This run uses the IHP SG13G2 PDK with a modified .lib file. The gates' delay, capacitance and power values were changed, so the results differ from those of the original IHP SG13G2. The other PDK files (.lef, .gds, wire RC) are unchanged.

==> config.mk <==
export PLATFORM = ihp-sg13g2
export DESIGN_NAME = fast_mem
export DESIGN_NICKNAME = d
export VERILOG_FILES = /design/src/rtl/fast_mem_pkg.sv /design/src/rtl/fast_mem_arbiter.sv /design/src/rtl/fast_mem.sv
export SDC_FILE = /design/constraint.sdc
export NUM_CORES = 1
export LEC_CHECK = 0
export ABC_CLOCK_PERIOD_IN_PS = 3350
export BUFFER_PORTS_ARGS = -buffer_cell sg13g2_buf_2
export CORE_UTILIZATION = 35
export DETAILED_ROUTE_END_ITERATION = 8
export LIB_FILES = /design/modified/sg13g2_stdcell_typ_1p20V_25C.lib
export MAX_ROUTING_LAYER = Metal4
export PLACE_DENSITY = 0.57
export SLEW_MARGIN = 20
export SYNTH_ARGS = -nofsm -noshare
export SYNTH_HDL_FRONTEND = slang
export SYNTH_SLANG_ARGS = --single-unit
export TNS_END_PERCENT = 1
==> constraint.sdc <==
create_clock -name clk -period 3.35 [get_ports clk]
set_input_delay 0.335 -clock clk [delete_from_list [all_inputs] [get_ports clk]]
set_output_delay 0.335 -clock clk [all_outputs]
set_load 0.01 [all_outputs]
==> src/rtl/fast_mem_pkg.sv <==
// fast_mem_pkg - shared widths, FSM state encoding and port-vector types
// for the PDP-6 fast (flip-flop) accumulator memory.
package fast_mem_pkg;

    localparam int WORD_W = 36;
    localparam int ADDR_W = 4;
    localparam int NPORT  = 4;

    // Bit 0 is the MSB, matching the PDP-6 bus numbering.
    typedef logic [0:WORD_W-1] word_t;
    typedef logic [ADDR_W-1:0] addr_t;
    typedef logic [NPORT-1:0]  port_vec_t;

    typedef enum logic [2:0] {
        ST_IDLE   = 3'd0,
        ST_ACK    = 3'd1,
        ST_RD     = 3'd2,
        ST_WRWAIT = 3'd3,
        ST_DONE   = 3'd4
    } state_t;

endpackage

==> src/rtl/fast_mem_arbiter.sv <==
// fast_mem_arbiter - fixed-priority one-hot grant; port 0 has the highest
// priority. Only consulted by the controller while it is idle.
module fast_mem_arbiter
    import fast_mem_pkg::*;
(
    input  port_vec_t req,
    output port_vec_t grant
);

    // Scan from the highest port down so the lowest requester is the last writer.
    always_comb begin
        grant = '0;
        for (int i = NPORT - 1; i >= 0; i--) begin
            if (req[i]) begin
                grant    = '0;
                grant[i] = 1'b1;
            end
        end
    end

endmodule

==> src/rtl/fast_mem.sv <==
// fast_mem - sixteen-word, 36-bit flip-flop memory serving up to four
// PDP-6 memory-bus ports. Build macro FAST_MEM_4PORT_EN: when defined all
// four ports are served; when undefined ports 2 and 3 are never eligible
// and their outputs are tied to zero.
//
// Handshake: a port owns the memory from the edge its request is granted
// until the edge after its mc_rq_cyc drops. cmc_addr_ack and cmc_rd_rs are
// one-cycle registered pulses; mb_out is valid from the cmc_rd_rs edge and
// held until release. Dropping mc_rq_cyc before DONE aborts the access.
module fast_mem
    import fast_mem_pkg::*;
(
    input  logic         clk,
    input  logic         reset,
    input  logic         fmc_p0_sel,   fmc_p1_sel,   fmc_p2_sel,   fmc_p3_sel,
    input  logic         mc_rq_cyc_p0, mc_rq_cyc_p1, mc_rq_cyc_p2, mc_rq_cyc_p3,
    input  logic         mc_rd_rq_p0,  mc_rd_rq_p1,  mc_rd_rq_p2,  mc_rd_rq_p3,
    input  logic         mc_wr_rq_p0,  mc_wr_rq_p1,  mc_wr_rq_p2,  mc_wr_rq_p3,
    input  logic         mc_wr_rs_p0,  mc_wr_rs_p1,  mc_wr_rs_p2,  mc_wr_rs_p3,
    input  logic [21:35] ma_p0, ma_p1, ma_p2, ma_p3,
    input  logic [18:21] sel_p0, sel_p1, sel_p2, sel_p3,
    input  logic         fmc_select_p0, fmc_select_p1, fmc_select_p2, fmc_select_p3,
    input  logic [0:35]  mb_in_p0, mb_in_p1, mb_in_p2, mb_in_p3,
    output logic         cmc_addr_ack_p0, cmc_addr_ack_p1, cmc_addr_ack_p2, cmc_addr_ack_p3,
    output logic         cmc_rd_rs_p0, cmc_rd_rs_p1, cmc_rd_rs_p2, cmc_rd_rs_p3,
    output logic [0:35]  mb_out_p0, mb_out_p1, mb_out_p2, mb_out_p3,
    output state_t       fsm_state
);

    // Per-port inputs gathered into vectors, bit N = port N.
    port_vec_t en_v, rq_cyc_v, rd_rq_v, wr_rq_v, wr_rs_v, fsel_v;
    addr_t     ma_a    [NPORT];
    word_t     mb_in_a [NPORT];
    port_vec_t elig, grant;

    state_t    state_q, state_d;
    port_vec_t memsel_q, memsel_d;
    addr_t     addr_q, addr_d;
    logic      rd_q, rd_d, wr_q, wr_d;
    logic      ack_q, ack_d, rd_rs_q, rd_rs_d;
    word_t     mb_q, mb_d;
    logic      we;

    logic      own_rq_cyc, own_wr_rs, gnt_rd, gnt_wr;
    word_t     own_mb_in;
    addr_t     gnt_addr;

    word_t     ff [0:15];

    assign en_v[1:0]      = {fmc_p1_sel, fmc_p0_sel};
    assign rq_cyc_v[1:0]  = {mc_rq_cyc_p1, mc_rq_cyc_p0};
    assign rd_rq_v[1:0]   = {mc_rd_rq_p1, mc_rd_rq_p0};
    assign wr_rq_v[1:0]   = {mc_wr_rq_p1, mc_wr_rq_p0};
    assign wr_rs_v[1:0]   = {mc_wr_rs_p1, mc_wr_rs_p0};
    assign fsel_v[1:0]    = {fmc_select_p1, fmc_select_p0};
    assign ma_a[0]        = ma_p0[32:35];
    assign ma_a[1]        = ma_p1[32:35];
    assign mb_in_a[0]     = mb_in_p0;
    assign mb_in_a[1]     = mb_in_p1;

    // Memory select and high address bits are decoded elsewhere on the bus.
    logic unused_common;
    assign unused_common = ^{sel_p0, sel_p1, sel_p2, sel_p3,
                             ma_p0[21:31], ma_p1[21:31]};

`ifdef FAST_MEM_4PORT_EN
    assign en_v[3:2]      = {fmc_p3_sel, fmc_p2_sel};
    assign rq_cyc_v[3:2]  = {mc_rq_cyc_p3, mc_rq_cyc_p2};
    assign rd_rq_v[3:2]   = {mc_rd_rq_p3, mc_rd_rq_p2};
    assign wr_rq_v[3:2]   = {mc_wr_rq_p3, mc_wr_rq_p2};
    assign wr_rs_v[3:2]   = {mc_wr_rs_p3, mc_wr_rs_p2};
    assign fsel_v[3:2]    = {fmc_select_p3, fmc_select_p2};
    assign ma_a[2]        = ma_p2[32:35];
    assign ma_a[3]        = ma_p3[32:35];
    assign mb_in_a[2]     = mb_in_p2;
    assign mb_in_a[3]     = mb_in_p3;

    logic unused_hi;
    assign unused_hi = ^{ma_p2[21:31], ma_p3[21:31]};

    assign cmc_addr_ack_p2 = ack_q & memsel_q[2];
    assign cmc_addr_ack_p3 = ack_q & memsel_q[3];
    assign cmc_rd_rs_p2    = rd_rs_q & memsel_q[2];
    assign cmc_rd_rs_p3    = rd_rs_q & memsel_q[3];
    assign mb_out_p2       = mb_q & {WORD_W{memsel_q[2]}};
    assign mb_out_p3       = mb_q & {WORD_W{memsel_q[3]}};
`else
    assign en_v[3:2]      = '0;
    assign rq_cyc_v[3:2]  = '0;
    assign rd_rq_v[3:2]   = '0;
    assign wr_rq_v[3:2]   = '0;
    assign wr_rs_v[3:2]   = '0;
    assign fsel_v[3:2]    = '0;
    assign ma_a[2]        = '0;
    assign ma_a[3]        = '0;
    assign mb_in_a[2]     = '0;
    assign mb_in_a[3]     = '0;

    logic unused_hi;
    assign unused_hi = ^{fmc_p2_sel, fmc_p3_sel, mc_rq_cyc_p2, mc_rq_cyc_p3,
                         mc_rd_rq_p2, mc_rd_rq_p3, mc_wr_rq_p2, mc_wr_rq_p3,
                         mc_wr_rs_p2, mc_wr_rs_p3, ma_p2, ma_p3,
                         fmc_select_p2, fmc_select_p3, mb_in_p2, mb_in_p3};

    assign cmc_addr_ack_p2 = 1'b0;
    assign cmc_addr_ack_p3 = 1'b0;
    assign cmc_rd_rs_p2    = 1'b0;
    assign cmc_rd_rs_p3    = 1'b0;
    assign mb_out_p2       = '0;
    assign mb_out_p3       = '0;
`endif

    assign cmc_addr_ack_p0 = ack_q & memsel_q[0];
    assign cmc_addr_ack_p1 = ack_q & memsel_q[1];
    assign cmc_rd_rs_p0    = rd_rs_q & memsel_q[0];
    assign cmc_rd_rs_p1    = rd_rs_q & memsel_q[1];
    assign mb_out_p0       = mb_q & {WORD_W{memsel_q[0]}};
    assign mb_out_p1       = mb_q & {WORD_W{memsel_q[1]}};
    assign fsm_state       = state_q;

    assign elig = en_v & rq_cyc_v & fsel_v & (rd_rq_v | wr_rq_v);

    fast_mem_arbiter u_arb (
        .req   (elig),
        .grant (grant)
    );

    // Select the owning port's live signals and the winner's request fields.
    always_comb begin
        own_rq_cyc = |(rq_cyc_v & memsel_q);
        own_wr_rs  = |(wr_rs_v & memsel_q);
        own_mb_in  = '0;
        gnt_addr   = '0;
        gnt_rd     = 1'b0;
        gnt_wr     = 1'b0;
        for (int i = 0; i < NPORT; i++) begin
            if (memsel_q[i]) own_mb_in = own_mb_in | mb_in_a[i];
            if (grant[i]) begin
                gnt_addr = ma_a[i];
                gnt_rd   = rd_rq_v[i];
                gnt_wr   = wr_rq_v[i];
            end
        end
    end

    // Next state and next registered outputs; an early rq_cyc drop aborts.
    always_comb begin
        state_d  = state_q;
        memsel_d = memsel_q;
        addr_d   = addr_q;
        rd_d     = rd_q;
        wr_d     = wr_q;
        ack_d    = 1'b0;
        rd_rs_d  = 1'b0;
        mb_d     = mb_q;
        we       = 1'b0;
        unique case (state_q)
            ST_IDLE: begin
                if (|grant) begin
                    state_d  = ST_ACK;
                    memsel_d = grant;
                    addr_d   = gnt_addr;
                    rd_d     = gnt_rd;
                    wr_d     = gnt_wr;
                end
            end
            ST_ACK, ST_RD, ST_WRWAIT: begin
                if (!own_rq_cyc) begin
                    state_d  = ST_IDLE;
                    memsel_d = '0;
                    mb_d     = '0;
                end else if (state_q == ST_ACK) begin
                    ack_d   = 1'b1;
                    state_d = rd_q ? ST_RD : ST_WRWAIT;
                end else if (state_q == ST_RD) begin
                    rd_rs_d = 1'b1;
                    mb_d    = ff[addr_q];
                    state_d = wr_q ? ST_WRWAIT : ST_DONE;
                end else if (own_wr_rs) begin
                    we      = 1'b1;
                    state_d = ST_DONE;
                end
            end
            ST_DONE: begin
                if (!own_rq_cyc) begin
                    state_d  = ST_IDLE;
                    memsel_d = '0;
                    mb_d     = '0;
                end
            end
            default: begin
                state_d  = ST_IDLE;
                memsel_d = '0;
                mb_d     = '0;
            end
        endcase
    end

    // Control registers; reset returns to idle with every output low.
    always_ff @(posedge clk) begin
        if (reset) begin
            state_q  <= ST_IDLE;
            memsel_q <= '0;
            addr_q   <= '0;
            rd_q     <= 1'b0;
            wr_q     <= 1'b0;
            ack_q    <= 1'b0;
            rd_rs_q  <= 1'b0;
            mb_q     <= '0;
        end else begin
            state_q  <= state_d;
            memsel_q <= memsel_d;
            addr_q   <= addr_d;
            rd_q     <= rd_d;
            wr_q     <= wr_d;
            ack_q    <= ack_d;
            rd_rs_q  <= rd_rs_d;
            mb_q     <= mb_d;
        end
    end

    // Storage is never cleared; a write coinciding with reset is dropped.
    always_ff @(posedge clk) begin
        if (we && !reset) ff[addr_q] <= own_mb_in;
    end

endmodule

==> ihp-sg13g2_excerpts/config.mk <==
# Excerpt of ihp-sg13g2/config.mk
# The design's config.mk overrides what is set with ?=.
export DONT_USE_CELLS += \
sg13g2_lgcp_1 \
sg13g2_sighold \
sg13g2_slgcp_1 \
sg13g2_dfrbp_2
export IO_PLACER_V ?= Metal2
export IO_PLACER_H ?= Metal3
export MIN_ROUTING_LAYER    ?= Metal2
export MAX_ROUTING_LAYER    ?= Metal5
==> ihp-sg13g2_excerpts/tech.lef <==
# Excerpt of ihp-sg13g2/lef/sg13g2_tech.lef
LAYER Metal1
  TYPE ROUTING ;
  DIRECTION HORIZONTAL ;
  PITCH 0.42 ;
  WIDTH 0.16 ;
END Metal1
LAYER Metal2
  TYPE ROUTING ;
  DIRECTION VERTICAL ;
  PITCH 0.48 ;
  WIDTH 0.20 ;
END Metal2
LAYER Metal3
  TYPE ROUTING ;
  DIRECTION HORIZONTAL ;
  PITCH 0.42 ;
  WIDTH 0.20 ;
END Metal3
LAYER Metal4
  TYPE ROUTING ;
  DIRECTION VERTICAL ;
  PITCH 0.48 ;
  WIDTH 0.20 ;
END Metal4
LAYER Metal5
  TYPE ROUTING ;
  DIRECTION HORIZONTAL ;
  PITCH 0.42 ;
  WIDTH 0.20 ;
END Metal5
# Excerpt of ihp-sg13g2/lef/sg13g2_stdcell.lef
SITE CoreSite
  CLASS CORE ;
  SIZE 0.48 BY 3.78 ;
END CoreSite
==> ihp-sg13g2_excerpts/setRC.tcl <==
# Excerpt of ihp-sg13g2/setRC.tcl
# Resistance in kohm and capacitance in pF, per um of wire. Final timing uses extracted values instead.
set_layer_rc -layer Metal2 -resistance 2.53519E-03 -capacitance 1.69121E-04
set_layer_rc -layer Metal3 -resistance 1.54329E-03 -capacitance 1.82832E-04
set_layer_rc -layer Metal4 -resistance 6.31424E-04 -capacitance 1.66454E-04
set_layer_rc -layer Metal5 -resistance 6.84051E-04 -capacitance 8.57431E-05
set_wire_rc -signal -resistance 2.07259E-03 -capacitance 1.73072E-04
set_wire_rc -clock -resistance 2.48603E-03 -capacitance 1.44812E-04
==> ihp-sg13g2_excerpts/modified/cells.lib <==
/* Modified .lib (not the original IHP SG13G2 values) */
/* An excerpt, not the whole library; the values are the modified ones that the flow read. Cells:
   for some kinds of gate, the type with the most instances after synthesis. It also covers part of
   the worst setup path after synthesis. Some of that path's arcs have their delay table, with only
   the index points near the path's slews and loads. Of an arc's conditions, only those that set its
   delay on the path are kept. The other tables are samples, cut to their first index points. Other
   cells, attributes and tables are omitted. */
/* /design/modified/sg13g2_stdcell_typ_1p20V_25C.lib (modified) */
library (sg13g2_stdcell_typ_1p20V_25C) {
  delay_model : table_lookup;
  capacitive_load_unit (1,pf);
  leakage_power_unit : "1pW";
  time_unit : "1ns";
  voltage_unit : "1V";
  nom_voltage : 1.2;
  power_lut_template (POWER_7x7ds1) {
    variable_1 : input_transition_time;
    variable_2 : total_output_net_capacitance;
  }
  lu_table_template (TIMING_DELAY_7x7ds1) {
    variable_1 : input_net_transition;
    variable_2 : total_output_net_capacitance;
  }
  power_lut_template (passive_POWER_7x1ds1) {
    variable_1 : input_transition_time;
  }
  cell (sg13g2_a21o_1) {
    area : 12.7008;
    cell_leakage_power : 85.4798;
    pin (X) {
      direction : "output";
      function : "((A1*A2)+B1)";
      max_capacitance : 0.3;
    }
    pin (A1) {
      direction : "input";
      capacitance : 0.00274476;
    }
    pin (A2) {
      direction : "input";
      capacitance : 0.00283541;
    }
    pin (B1) {
      direction : "input";
      capacitance : 0.00265795;
    }
  }
  cell (sg13g2_a22oi_1) {
    area : 10.8486;
    pin (Y) {
      direction : "output";
      function : "!((A1*A2)+(B1*B2))";
      max_capacitance : 0.3;
      timing () {
        related_pin : "B2";
        timing_sense : negative_unate;
        timing_type : combinational;
        when : "(A1 * !A2)";
        cell_fall (TIMING_DELAY_7x7ds1) {
          index_1 ("0.0186, 0.0966, 0.174");
          index_2 ("0.001, 0.0234");
          values ( \
            "0.0304504, 0.113087", \
            "0.0526683, 0.149969", \
            "0.0652773, 0.181744" \
          );
        }
      }
    }
    pin (A1) {
      direction : "input";
      capacitance : 0.00313465;
    }
    pin (A2) {
      direction : "input";
      capacitance : 0.00312665;
    }
    pin (B1) {
      direction : "input";
      capacitance : 0.00306825;
    }
    pin (B2) {
      direction : "input";
      capacitance : 0.00304554;
    }
  }
  cell (sg13g2_and2_1) {
    area : 9.072;
    cell_leakage_power : 49.5396;
    pin (X) {
      direction : "output";
      function : "(A*B)";
      max_capacitance : 0.3;
      timing () {
        related_pin : "A";
        timing_sense : positive_unate;
        timing_type : combinational;
        cell_rise (TIMING_DELAY_7x7ds1) {
          index_1 ("0.0186, 0.0966");
          index_2 ("0.001, 0.0234");
          values ( \
            "0.0914905, 0.186413", \
            "0.135912, 0.232178" \
          );
        }
      }
    }
    pin (A) {
      direction : "input";
      capacitance : 0.00259341;
    }
    pin (B) {
      direction : "input";
      capacitance : 0.00258684;
    }
  }
  cell (sg13g2_buf_1) {
    area : 7.2576;
    cell_leakage_power : 40.8173;
    pin (X) {
      direction : "output";
      function : "A";
      max_capacitance : 0.3;
      internal_power () {
        related_pin : "A";
        rise_power (POWER_7x7ds1) {
          index_1 ("0.0186, 0.0966, 0.174");
          index_2 ("0.001, 0.0234");
          values ( \
            "0.00817162, 0.00875792", \
            "0.00778356, 0.00826413", \
            "0.00783789, 0.00819043" \
          );
        }
      }
    }
    pin (A) {
      direction : "input";
      capacitance : 0.00199178;
    }
  }
  cell (sg13g2_buf_16) {
    area : 45.36;
    pin (X) {
      direction : "output";
      function : "A";
      max_capacitance : 4.8;
      timing () {
        related_pin : "A";
        timing_sense : positive_unate;
        timing_type : combinational;
        cell_fall (TIMING_DELAY_7x7ds1) {
          index_1 ("0.0186, 0.0966");
          index_2 ("0.001, 0.3744");
          values ( \
            "0.090897, 0.186566", \
            "0.144226, 0.241759" \
          );
        }
      }
    }
    pin (A) {
      direction : "input";
      capacitance : 0.0150039;
    }
  }
  cell (sg13g2_buf_8) {
    area : 23.5872;
    pin (X) {
      direction : "output";
      function : "A";
      max_capacitance : 2.4;
      timing () {
        related_pin : "A";
        timing_sense : positive_unate;
        timing_type : combinational;
        cell_rise (TIMING_DELAY_7x7ds1) {
          index_1 ("0.0186, 0.0966");
          index_2 ("0.001, 0.1872");
          values ( \
            "0.0804534, 0.185344", \
            "0.134897, 0.241481" \
          );
        }
      }
    }
    pin (A) {
      direction : "input";
      capacitance : 0.00753789;
    }
  }
  cell (sg13g2_dfrbpq_1) {
    area : 48.9888;
    cell_leakage_power : 219.522;
    pin (Q) {
      direction : "output";
      function : "IQ";
      max_capacitance : 0.3;
      timing () {
        related_pin : "CLK";
        timing_sense : non_unate;
        timing_type : rising_edge;
        cell_rise (TIMING_DELAY_7x7ds1) {
          index_1 ("0.0186, 0.0966");
          index_2 ("0.001, 0.0234, 0.039");
          values ( \
            "0.159438, 0.225987, 0.270169", \
            "0.197761, 0.264896, 0.309197" \
          );
        }
      }
    }
    pin (CLK) {
      direction : "input";
      capacitance : 0.00213265;
      internal_power () {
        rise_power (passive_POWER_7x1ds1) {
          index_1 ("0.0186, 0.0966");
          values ( \
            "0.0128143, 0.0123662" \
          );
        }
      }
    }
    pin (D) {
      direction : "input";
      capacitance : 0.00109311;
    }
    pin (RESET_B) {
      direction : "input";
      capacitance : 0.00391673;
    }
    ff (IQ,IQN) {
      clear : "RESET_B'";
      clocked_on : "CLK";
      next_state : "D";
    }
  }
  cell (sg13g2_inv_1) {
    area : 5.4432;
    cell_leakage_power : 40.322;
    pin (Y) {
      direction : "output";
      function : "!(A)";
      max_capacitance : 0.3;
      timing () {
        related_pin : "A";
        timing_sense : negative_unate;
        timing_type : combinational;
        cell_rise (TIMING_DELAY_7x7ds1) {
          index_1 ("0.0186, 0.0966");
          index_2 ("0.001, 0.0234, 0.039");
          values ( \
            "0.0250889, 0.103574, 0.156327", \
            "0.0485967, 0.155402, 0.210257" \
          );
        }
      }
    }
    pin (A) {
      direction : "input";
      capacitance : 0.00272408;
    }
  }
  cell (sg13g2_mux2_1) {
    area : 18.144;
    cell_leakage_power : 172.437;
    pin (X) {
      direction : "output";
      function : "(!S*A0)+(S*A1)";
      max_capacitance : 0.3;
      timing () {
        related_pin : "S";
        timing_sense : negative_unate;
        timing_type : combinational;
        when : "(A0 * !A1)";
        cell_fall (TIMING_DELAY_7x7ds1) {
          index_1 ("0.0186, 0.0966, 0.174");
          index_2 ("0.001, 0.0234");
          values ( \
            "0.15524, 0.229246", \
            "0.192631, 0.266557", \
            "0.216458, 0.290251" \
          );
        }
      }
      internal_power () {
        related_pin : "S";
        rise_power (POWER_7x7ds1) {
          index_1 ("0.0186, 0.0966, 0.174");
          index_2 ("0.001, 0.0234");
          values ( \
            "0.0116183, 0.0121054", \
            "0.0115014, 0.0119638", \
            "0.0114614, 0.0118333" \
          );
        }
      }
    }
    pin (A0) {
      direction : "input";
      capacitance : 0.00211322;
    }
    pin (A1) {
      direction : "input";
      capacitance : 0.0021923;
    }
    pin (S) {
      direction : "input";
      capacitance : 0.00383824;
    }
  }
  cell (sg13g2_nand3_1) {
    area : 9.072;
    cell_leakage_power : 33.1302;
    pin (Y) {
      direction : "output";
      function : "!(A*B*C)";
      max_capacitance : 0.3;
      timing () {
        related_pin : "A";
        timing_sense : negative_unate;
        timing_type : combinational;
        cell_rise (TIMING_DELAY_7x7ds1) {
          index_1 ("0.0186, 0.0966, 0.174");
          index_2 ("0.001, 0.0234");
          values ( \
            "0.0204949, 0.0715098", \
            "0.0394354, 0.105894", \
            "0.048834, 0.133218" \
          );
        }
      }
    }
    pin (A) {
      direction : "input";
      capacitance : 0.00224622;
    }
    pin (B) {
      direction : "input";
      capacitance : 0.0023474;
    }
    pin (C) {
      direction : "input";
      capacitance : 0.00232375;
    }
  }
  cell (sg13g2_nor3_1) {
    area : 9.072;
    cell_leakage_power : 40.8862;
    pin (Y) {
      direction : "output";
      function : "!(A+B+C)";
      max_capacitance : 0.3;
    }
    pin (A) {
      direction : "input";
      capacitance : 0.00283032;
    }
    pin (B) {
      direction : "input";
      capacitance : 0.00284092;
    }
    pin (C) {
      direction : "input";
      capacitance : 0.00272483;
    }
  }
  cell (sg13g2_nor3_2) {
    area : 16.3296;
    pin (Y) {
      direction : "output";
      function : "!(A+B+C)";
      max_capacitance : 0.6;
      timing () {
        related_pin : "A";
        timing_sense : negative_unate;
        timing_type : combinational;
        cell_rise (TIMING_DELAY_7x7ds1) {
          index_1 ("0.0186, 0.0966");
          index_2 ("0.001, 0.0468");
          values ( \
            "0.0642348, 0.252552", \
            "0.0872992, 0.277721" \
          );
        }
      }
    }
    pin (A) {
      direction : "input";
      capacitance : 0.00541411;
    }
    pin (B) {
      direction : "input";
      capacitance : 0.00540669;
    }
    pin (C) {
      direction : "input";
      capacitance : 0.00523754;
    }
  }
  cell (sg13g2_o21ai_1) {
    area : 9.072;
    cell_leakage_power : 68.3856;
    pin (Y) {
      direction : "output";
      function : "!((A1+A2)*B1)";
      max_capacitance : 0.3;
      timing () {
        related_pin : "A1";
        timing_sense : negative_unate;
        timing_type : combinational;
        cell_rise (TIMING_DELAY_7x7ds1) {
          index_1 ("0.0186, 0.0966, 0.174");
          index_2 ("0.001, 0.0234, 0.039");
          values ( \
            "0.0782046, 0.261644, 0.387251", \
            "0.111558, 0.299557, 0.425496", \
            "0.133244, 0.332005, 0.458405" \
          );
        }
      }
    }
    pin (A1) {
      direction : "input";
      capacitance : 0.00269724;
    }
    pin (A2) {
      direction : "input";
      capacitance : 0.00267248;
    }
    pin (B1) {
      direction : "input";
      capacitance : 0.0025677;
    }
  }
  cell (sg13g2_or2_1) {
    area : 9.072;
    cell_leakage_power : 58.5964;
    pin (X) {
      direction : "output";
      function : "(A+B)";
      max_capacitance : 0.3;
    }
    pin (A) {
      direction : "input";
      capacitance : 0.00209844;
    }
    pin (B) {
      direction : "input";
      capacitance : 0.00195255;
    }
  }
  cell (sg13g2_or3_1) {
    area : 12.7008;
    pin (X) {
      direction : "output";
      function : "(A+B+C)";
      max_capacitance : 0.3;
      timing () {
        related_pin : "C";
        timing_sense : positive_unate;
        timing_type : combinational;
        cell_fall (TIMING_DELAY_7x7ds1) {
          index_1 ("0.0186, 0.0966");
          index_2 ("0.001, 0.0234");
          values ( \
            "0.108134, 0.179866", \
            "0.135653, 0.208009" \
          );
        }
      }
    }
    pin (A) {
      direction : "input";
      capacitance : 0.0022051;
    }
    pin (B) {
      direction : "input";
      capacitance : 0.00214849;
    }
    pin (C) {
      direction : "input";
      capacitance : 0.00204262;
    }
  }
  cell (sg13g2_tiehi) {
    area : 7.2576;
    cell_leakage_power : 29.033;
    pin (L_HI) {
      direction : "output";
      function : "1";
    }
  }
}
The following results are with the modified .lib, not the original.
Cells and area after synthesis, for the excerpt's cell types
{"lib_cell": "mux2_1", "n": 635, "total_area_um2": 11521.4}
{"lib_cell": "dfrbpq_1", "n": 629, "total_area_um2": 30814.0}
{"lib_cell": "buf_1", "n": 172, "total_area_um2": 1248.3}
{"lib_cell": "and2_1", "n": 117, "total_area_um2": 1061.4}
{"lib_cell": "nand3_1", "n": 55, "total_area_um2": 499.0}
{"lib_cell": "buf_8", "n": 45, "total_area_um2": 1061.4}
{"lib_cell": "a21o_1", "n": 45, "total_area_um2": 571.5}
{"lib_cell": "o21ai_1", "n": 32, "total_area_um2": 290.3}
{"lib_cell": "buf_16", "n": 28, "total_area_um2": 1270.1}
{"lib_cell": "a22oi_1", "n": 22, "total_area_um2": 238.7}
{"lib_cell": "inv_1", "n": 14, "total_area_um2": 76.2}
{"lib_cell": "nor3_1", "n": 13, "total_area_um2": 117.9}
{"lib_cell": "nor3_2", "n": 9, "total_area_um2": 147.0}
{"lib_cell": "or2_1", "n": 6, "total_area_um2": 54.4}
{"lib_cell": "or3_1", "n": 1, "total_area_um2": 12.7}
{"lib_cell": "tiehi", "n": 1, "total_area_um2": 7.3}
{"lib_cell": "other types (16)", "n": 313, "total_area_um2": 7248.5}
{"lib_cell": "all cells", "n": 2137, "total_area_um2": 56240.1}

Worst setup path after synthesis, arc by arc
OpenSTA, ideal clock, no wires.
{"block": "synth_launch", "path_kind": "input -> register", "port_arrival_ns": 0.3350}
{"lib_cell": "buf_8", "arc": "A->X", "edges": "rise->rise", "input_slew_ns": 0.0000, "fanout": 4, "load_cap_pF": 0.0104, "cell_delay_ns": 0.0727, "t_out_ns": 0.4077}
{"lib_cell": "a22oi_1", "arc": "B2->Y", "edges": "rise->fall", "input_slew_ns": 0.0258, "fanout": 1, "load_cap_pF": 0.0074, "cell_delay_ns": 0.0566, "t_out_ns": 0.4643}
{"lib_cell": "buf_8", "arc": "A->X", "edges": "fall->fall", "input_slew_ns": 0.0621, "fanout": 10, "load_cap_pF": 0.0264, "cell_delay_ns": 0.1336, "t_out_ns": 0.5979}
{"lib_cell": "or3_1", "arc": "C->X", "edges": "fall->fall", "input_slew_ns": 0.0387, "fanout": 1, "load_cap_pF": 0.0074, "cell_delay_ns": 0.1358, "t_out_ns": 0.7337}
{"lib_cell": "buf_8", "arc": "A->X", "edges": "fall->fall", "input_slew_ns": 0.0456, "fanout": 8, "load_cap_pF": 0.0446, "cell_delay_ns": 0.1316, "t_out_ns": 0.8653}
{"lib_cell": "buf_16", "arc": "A->X", "edges": "fall->fall", "input_slew_ns": 0.0474, "fanout": 10, "load_cap_pF": 0.0514, "cell_delay_ns": 0.1236, "t_out_ns": 0.9888}
{"lib_cell": "nor3_2", "arc": "A->Y", "edges": "fall->rise", "input_slew_ns": 0.0381, "fanout": 1, "load_cap_pF": 0.0077, "cell_delay_ns": 0.0975, "t_out_ns": 1.0863}
{"lib_cell": "buf_8", "arc": "A->X", "edges": "rise->rise", "input_slew_ns": 0.0905, "fanout": 9, "load_cap_pF": 0.0690, "cell_delay_ns": 0.1696, "t_out_ns": 1.2559}
{"lib_cell": "buf_16", "arc": "A->X", "edges": "rise->rise", "input_slew_ns": 0.0716, "fanout": 10, "load_cap_pF": 0.0387, "cell_delay_ns": 0.1283, "t_out_ns": 1.3842}
{"lib_cell": "mux2_1", "arc": "S->X", "edges": "rise->fall", "input_slew_ns": 0.0374, "fanout": 1, "load_cap_pF": 0.0011, "cell_delay_ns": 0.1646, "t_out_ns": 1.5488}
{"block": "synth_capture", "arrival_ns": 1.5488, "required_time_ns": 3.2240, "setup_slack_ns": 1.6752}

The following results are with the modified .lib, not the original.
==> metrics.csv <==
metric,value,unit
status,finished with violations,
failing checks,max-fanout violations,
Slew HR,0.652,
Worst Setup End Kind,register,
Metal4 WL,1140,um
post-place setup slack,0.601,ns
CP Launch Type,register,
worst vdd ir,0.00374,V
TritonCTS Buffers,96,
Clock Latency Late Sink,0.53,ns
Pwr Density,314,mW/mm^2
Flop pwr share,0.571,
synthesized area,0.0562,sq mm
Metal2 Wirelength,59200,um
Total Routing Usage GR,0.104,
max-slew violation count,0,
RR Endpoint,ff[14][35],
r2r setup slk,0.73,ns
CTS sink count,629,
Yosys cell types,32,
crit path DAT,2.99,ns
Crit. Startpoint,memsel_q[0],
post-CTS setup buffer count,0,
antenna violations before repair,0,
sequential share of the synthesized area,0.548,
# nets final,3340,
Ys Warns,1,
fill count,9174,
vias in the first global route,20200,
"Max FO, Critical Path",8,
Slew @ Worst Pin,0.872,ns
Rows,105,
Finished Cell Area,0.0657,sq mm
Combinational Power Share,0.041,
"Reg clk slew, reported paths",0.04,ns
Die Span Y,436,um
first-pass GRT wire length,165000,um
via count,18100,
Syn Area/Cell,26.3,sq um
minimum clock period,2.62,ns
Pleak,3100,nW
H-tree depth,4,
Finish-stage setup viols,0,
fraction of layout cells with a size suffix above 1,0.108,
final period utilization,0.781,
Vias/cell,5.83,
DP Area,0.0612,sq mm
Final Wtd Congestion,0.603,
GRT overflow,0,
worst r2r path cells,7,
die area,0.190,sq mm
post-route clock skew,0.0331,ns
most frequent cells in the layout,"mux2_1, dfrbpq_1, tiehi",
Post-Route Setup TNS,0,ns
crit path capture,ff[14][35],
max-cap viol count,0,
initial drt markers,718,
DR WL/cell,35.9,um
Die X-Extent,436,um
Hold Slack,0.120,ns
Core ar.,0.159,sq mm
n_taps,0,
"commonest non-fill, non-tap cell in the layout",mux2_1,
prevailing post-synth register cell,dfrbpq_1,
CTS tree,done,
DRT Pass-1 Iters,4,
root buffer cell,buf_16,
PnR worst setup slack,0.732,ns
Psw,2.32,mW
Final Hold Fails,0,
Pint,18.3,mW
reg-to-reg startpoint,memsel_q[0],
Pwr Total,20.6,mW
RSZ-0062 raised after global routing,false,
cts repair resizes,0,
Clk network pwr share,0.387,
Syn Inst Count,2137,
fmax,382,MHz
Sw Ratio,0.112,
clk buf depth,3,
CP Data Required Time,3.72,ns
wire length on Metal3,50800,um
final wirelength,111000,um
starting density of the core,0.354,
"FF+latch count, synth",629,
max-fanout violation count,2,
# DRC,0,
Detail Route Antenna Nets,0,
Area growth syn-to-layout,16.8,%
Crit Path Category,register to register,
pin count of the biggest net entering global routing,17,
worst hold path class,input port to register,
I/O Pins,401,
I/O Buffers,172,
HPWL Detailed,83400,um
==> layout make-up <==
type | count | area (sq um) | area share
antenna | 3 | 16.3 | 0.000249
clock buffer | 98 | 4420 | 0.0673
inverter | 14 | 76.2 | 0.00116
multi-input combinational | 1172 | 21100 | 0.321
sequential | 629 | 30800 | 0.469
tie | 705 | 5120 | 0.0779
timing repair buffer | 476 | 4180 | 0.0636
==> state kept, by name, summed over array words and instances (netlist names), named ones only <==
register,cells
wr_q,1
ack_q,1
addr_q,4
fsm_state,3
ff,576
mb_q,36
rd_q,1
rd_rs_q,1
memsel_q,2
==> through the flow <==
step | std cells | util
final | 3097 | 0.413
after CTS | 3090 | 0.413
after floorplan | 2840 | -
after detailed placement | 2991 | 0.385
after global routing | 3094 | 0.413
after global placement | 2991 | 0.385
==> Yosys cell counts, drive strengths merged, types with 7 or more instances <==
cell	n	area, sq um
a21oi	12	109
mux2	635	11500
nand2b	7	63.5
nand2	11	79.8
mux4	144	5490
dfrbpq	629	30800
inv	14	76.2
buf	320	4280
nor3	22	265
nor2	7	50.8
a221oi	10	145
nand3	55	499
o21ai	32	290
a22oi	22	239
a21o	45	572
and2	117	1060
nand3b	31	394
==> repair_timing <==
item | in CTS | in global routing
hold endpoints to repair | 1 | 4
hold buffers | 1 | 4
endpoints found under the setup margin | 0 | 0
==> cell families after synthesis <==
family / Yosys count / synth area share
muxes: 779 / 0.302
and+or+nand+nor: 272 / 0.0478
other: 2 / 0.000258
buffers and inverters: 334 / 0.0775
DFF: 629 / 0.548
AOI/OAI and AO/OA: 121 / 0.0241
==> worst max-delay path, stage by stage (launching register included) <==
cell      delay [ns]
dfrbpq_1        0.35
buf_2           0.31
a22oi_1         0.19
nand3b_1        0.23
nor3_1          0.56
buf_8           0.36
buf_1           0.26
mux2_1          0.23
==> routing by layer <==
metal / up-vias / GRT usage / share of wire
Metal4: 0 / 0.000263 / 0.010
Metal2: 8405 / 0.181 / 0.53
Metal5: - / - / 0
Metal1: 9518 / - / -
Metal3: 141 / 0.126 / 0.46
==> how the worst min path moves through the flow <==
stage / startpoint / endpoint / cells past startpoint
final: mc_wr_rq_p0 / rd_q / 4
after global routing: mb_in_p0[7] / ff[11][28] / 3
after CTS: mc_rd_rq_p0 / wr_q / 4
after detailed placement: fsm_state[2] / ack_q / 1
after global placement: fsm_state[2] / ack_q / 1
after floorplan: rd_q / rd_q / 2
==> power groups by stage <==
stage	combinational, mW	sequential [mW]	clock (mW)
global placement	0.832	11.9	0
CTS	0.839	11.8	8.07
finish	0.854	11.8	7.99
detailed placement	0.838	11.9	0
global route	0.918	11.8	8.37
floorplan	0.693	11.9	0
Power figures use the tool's default switching activity.
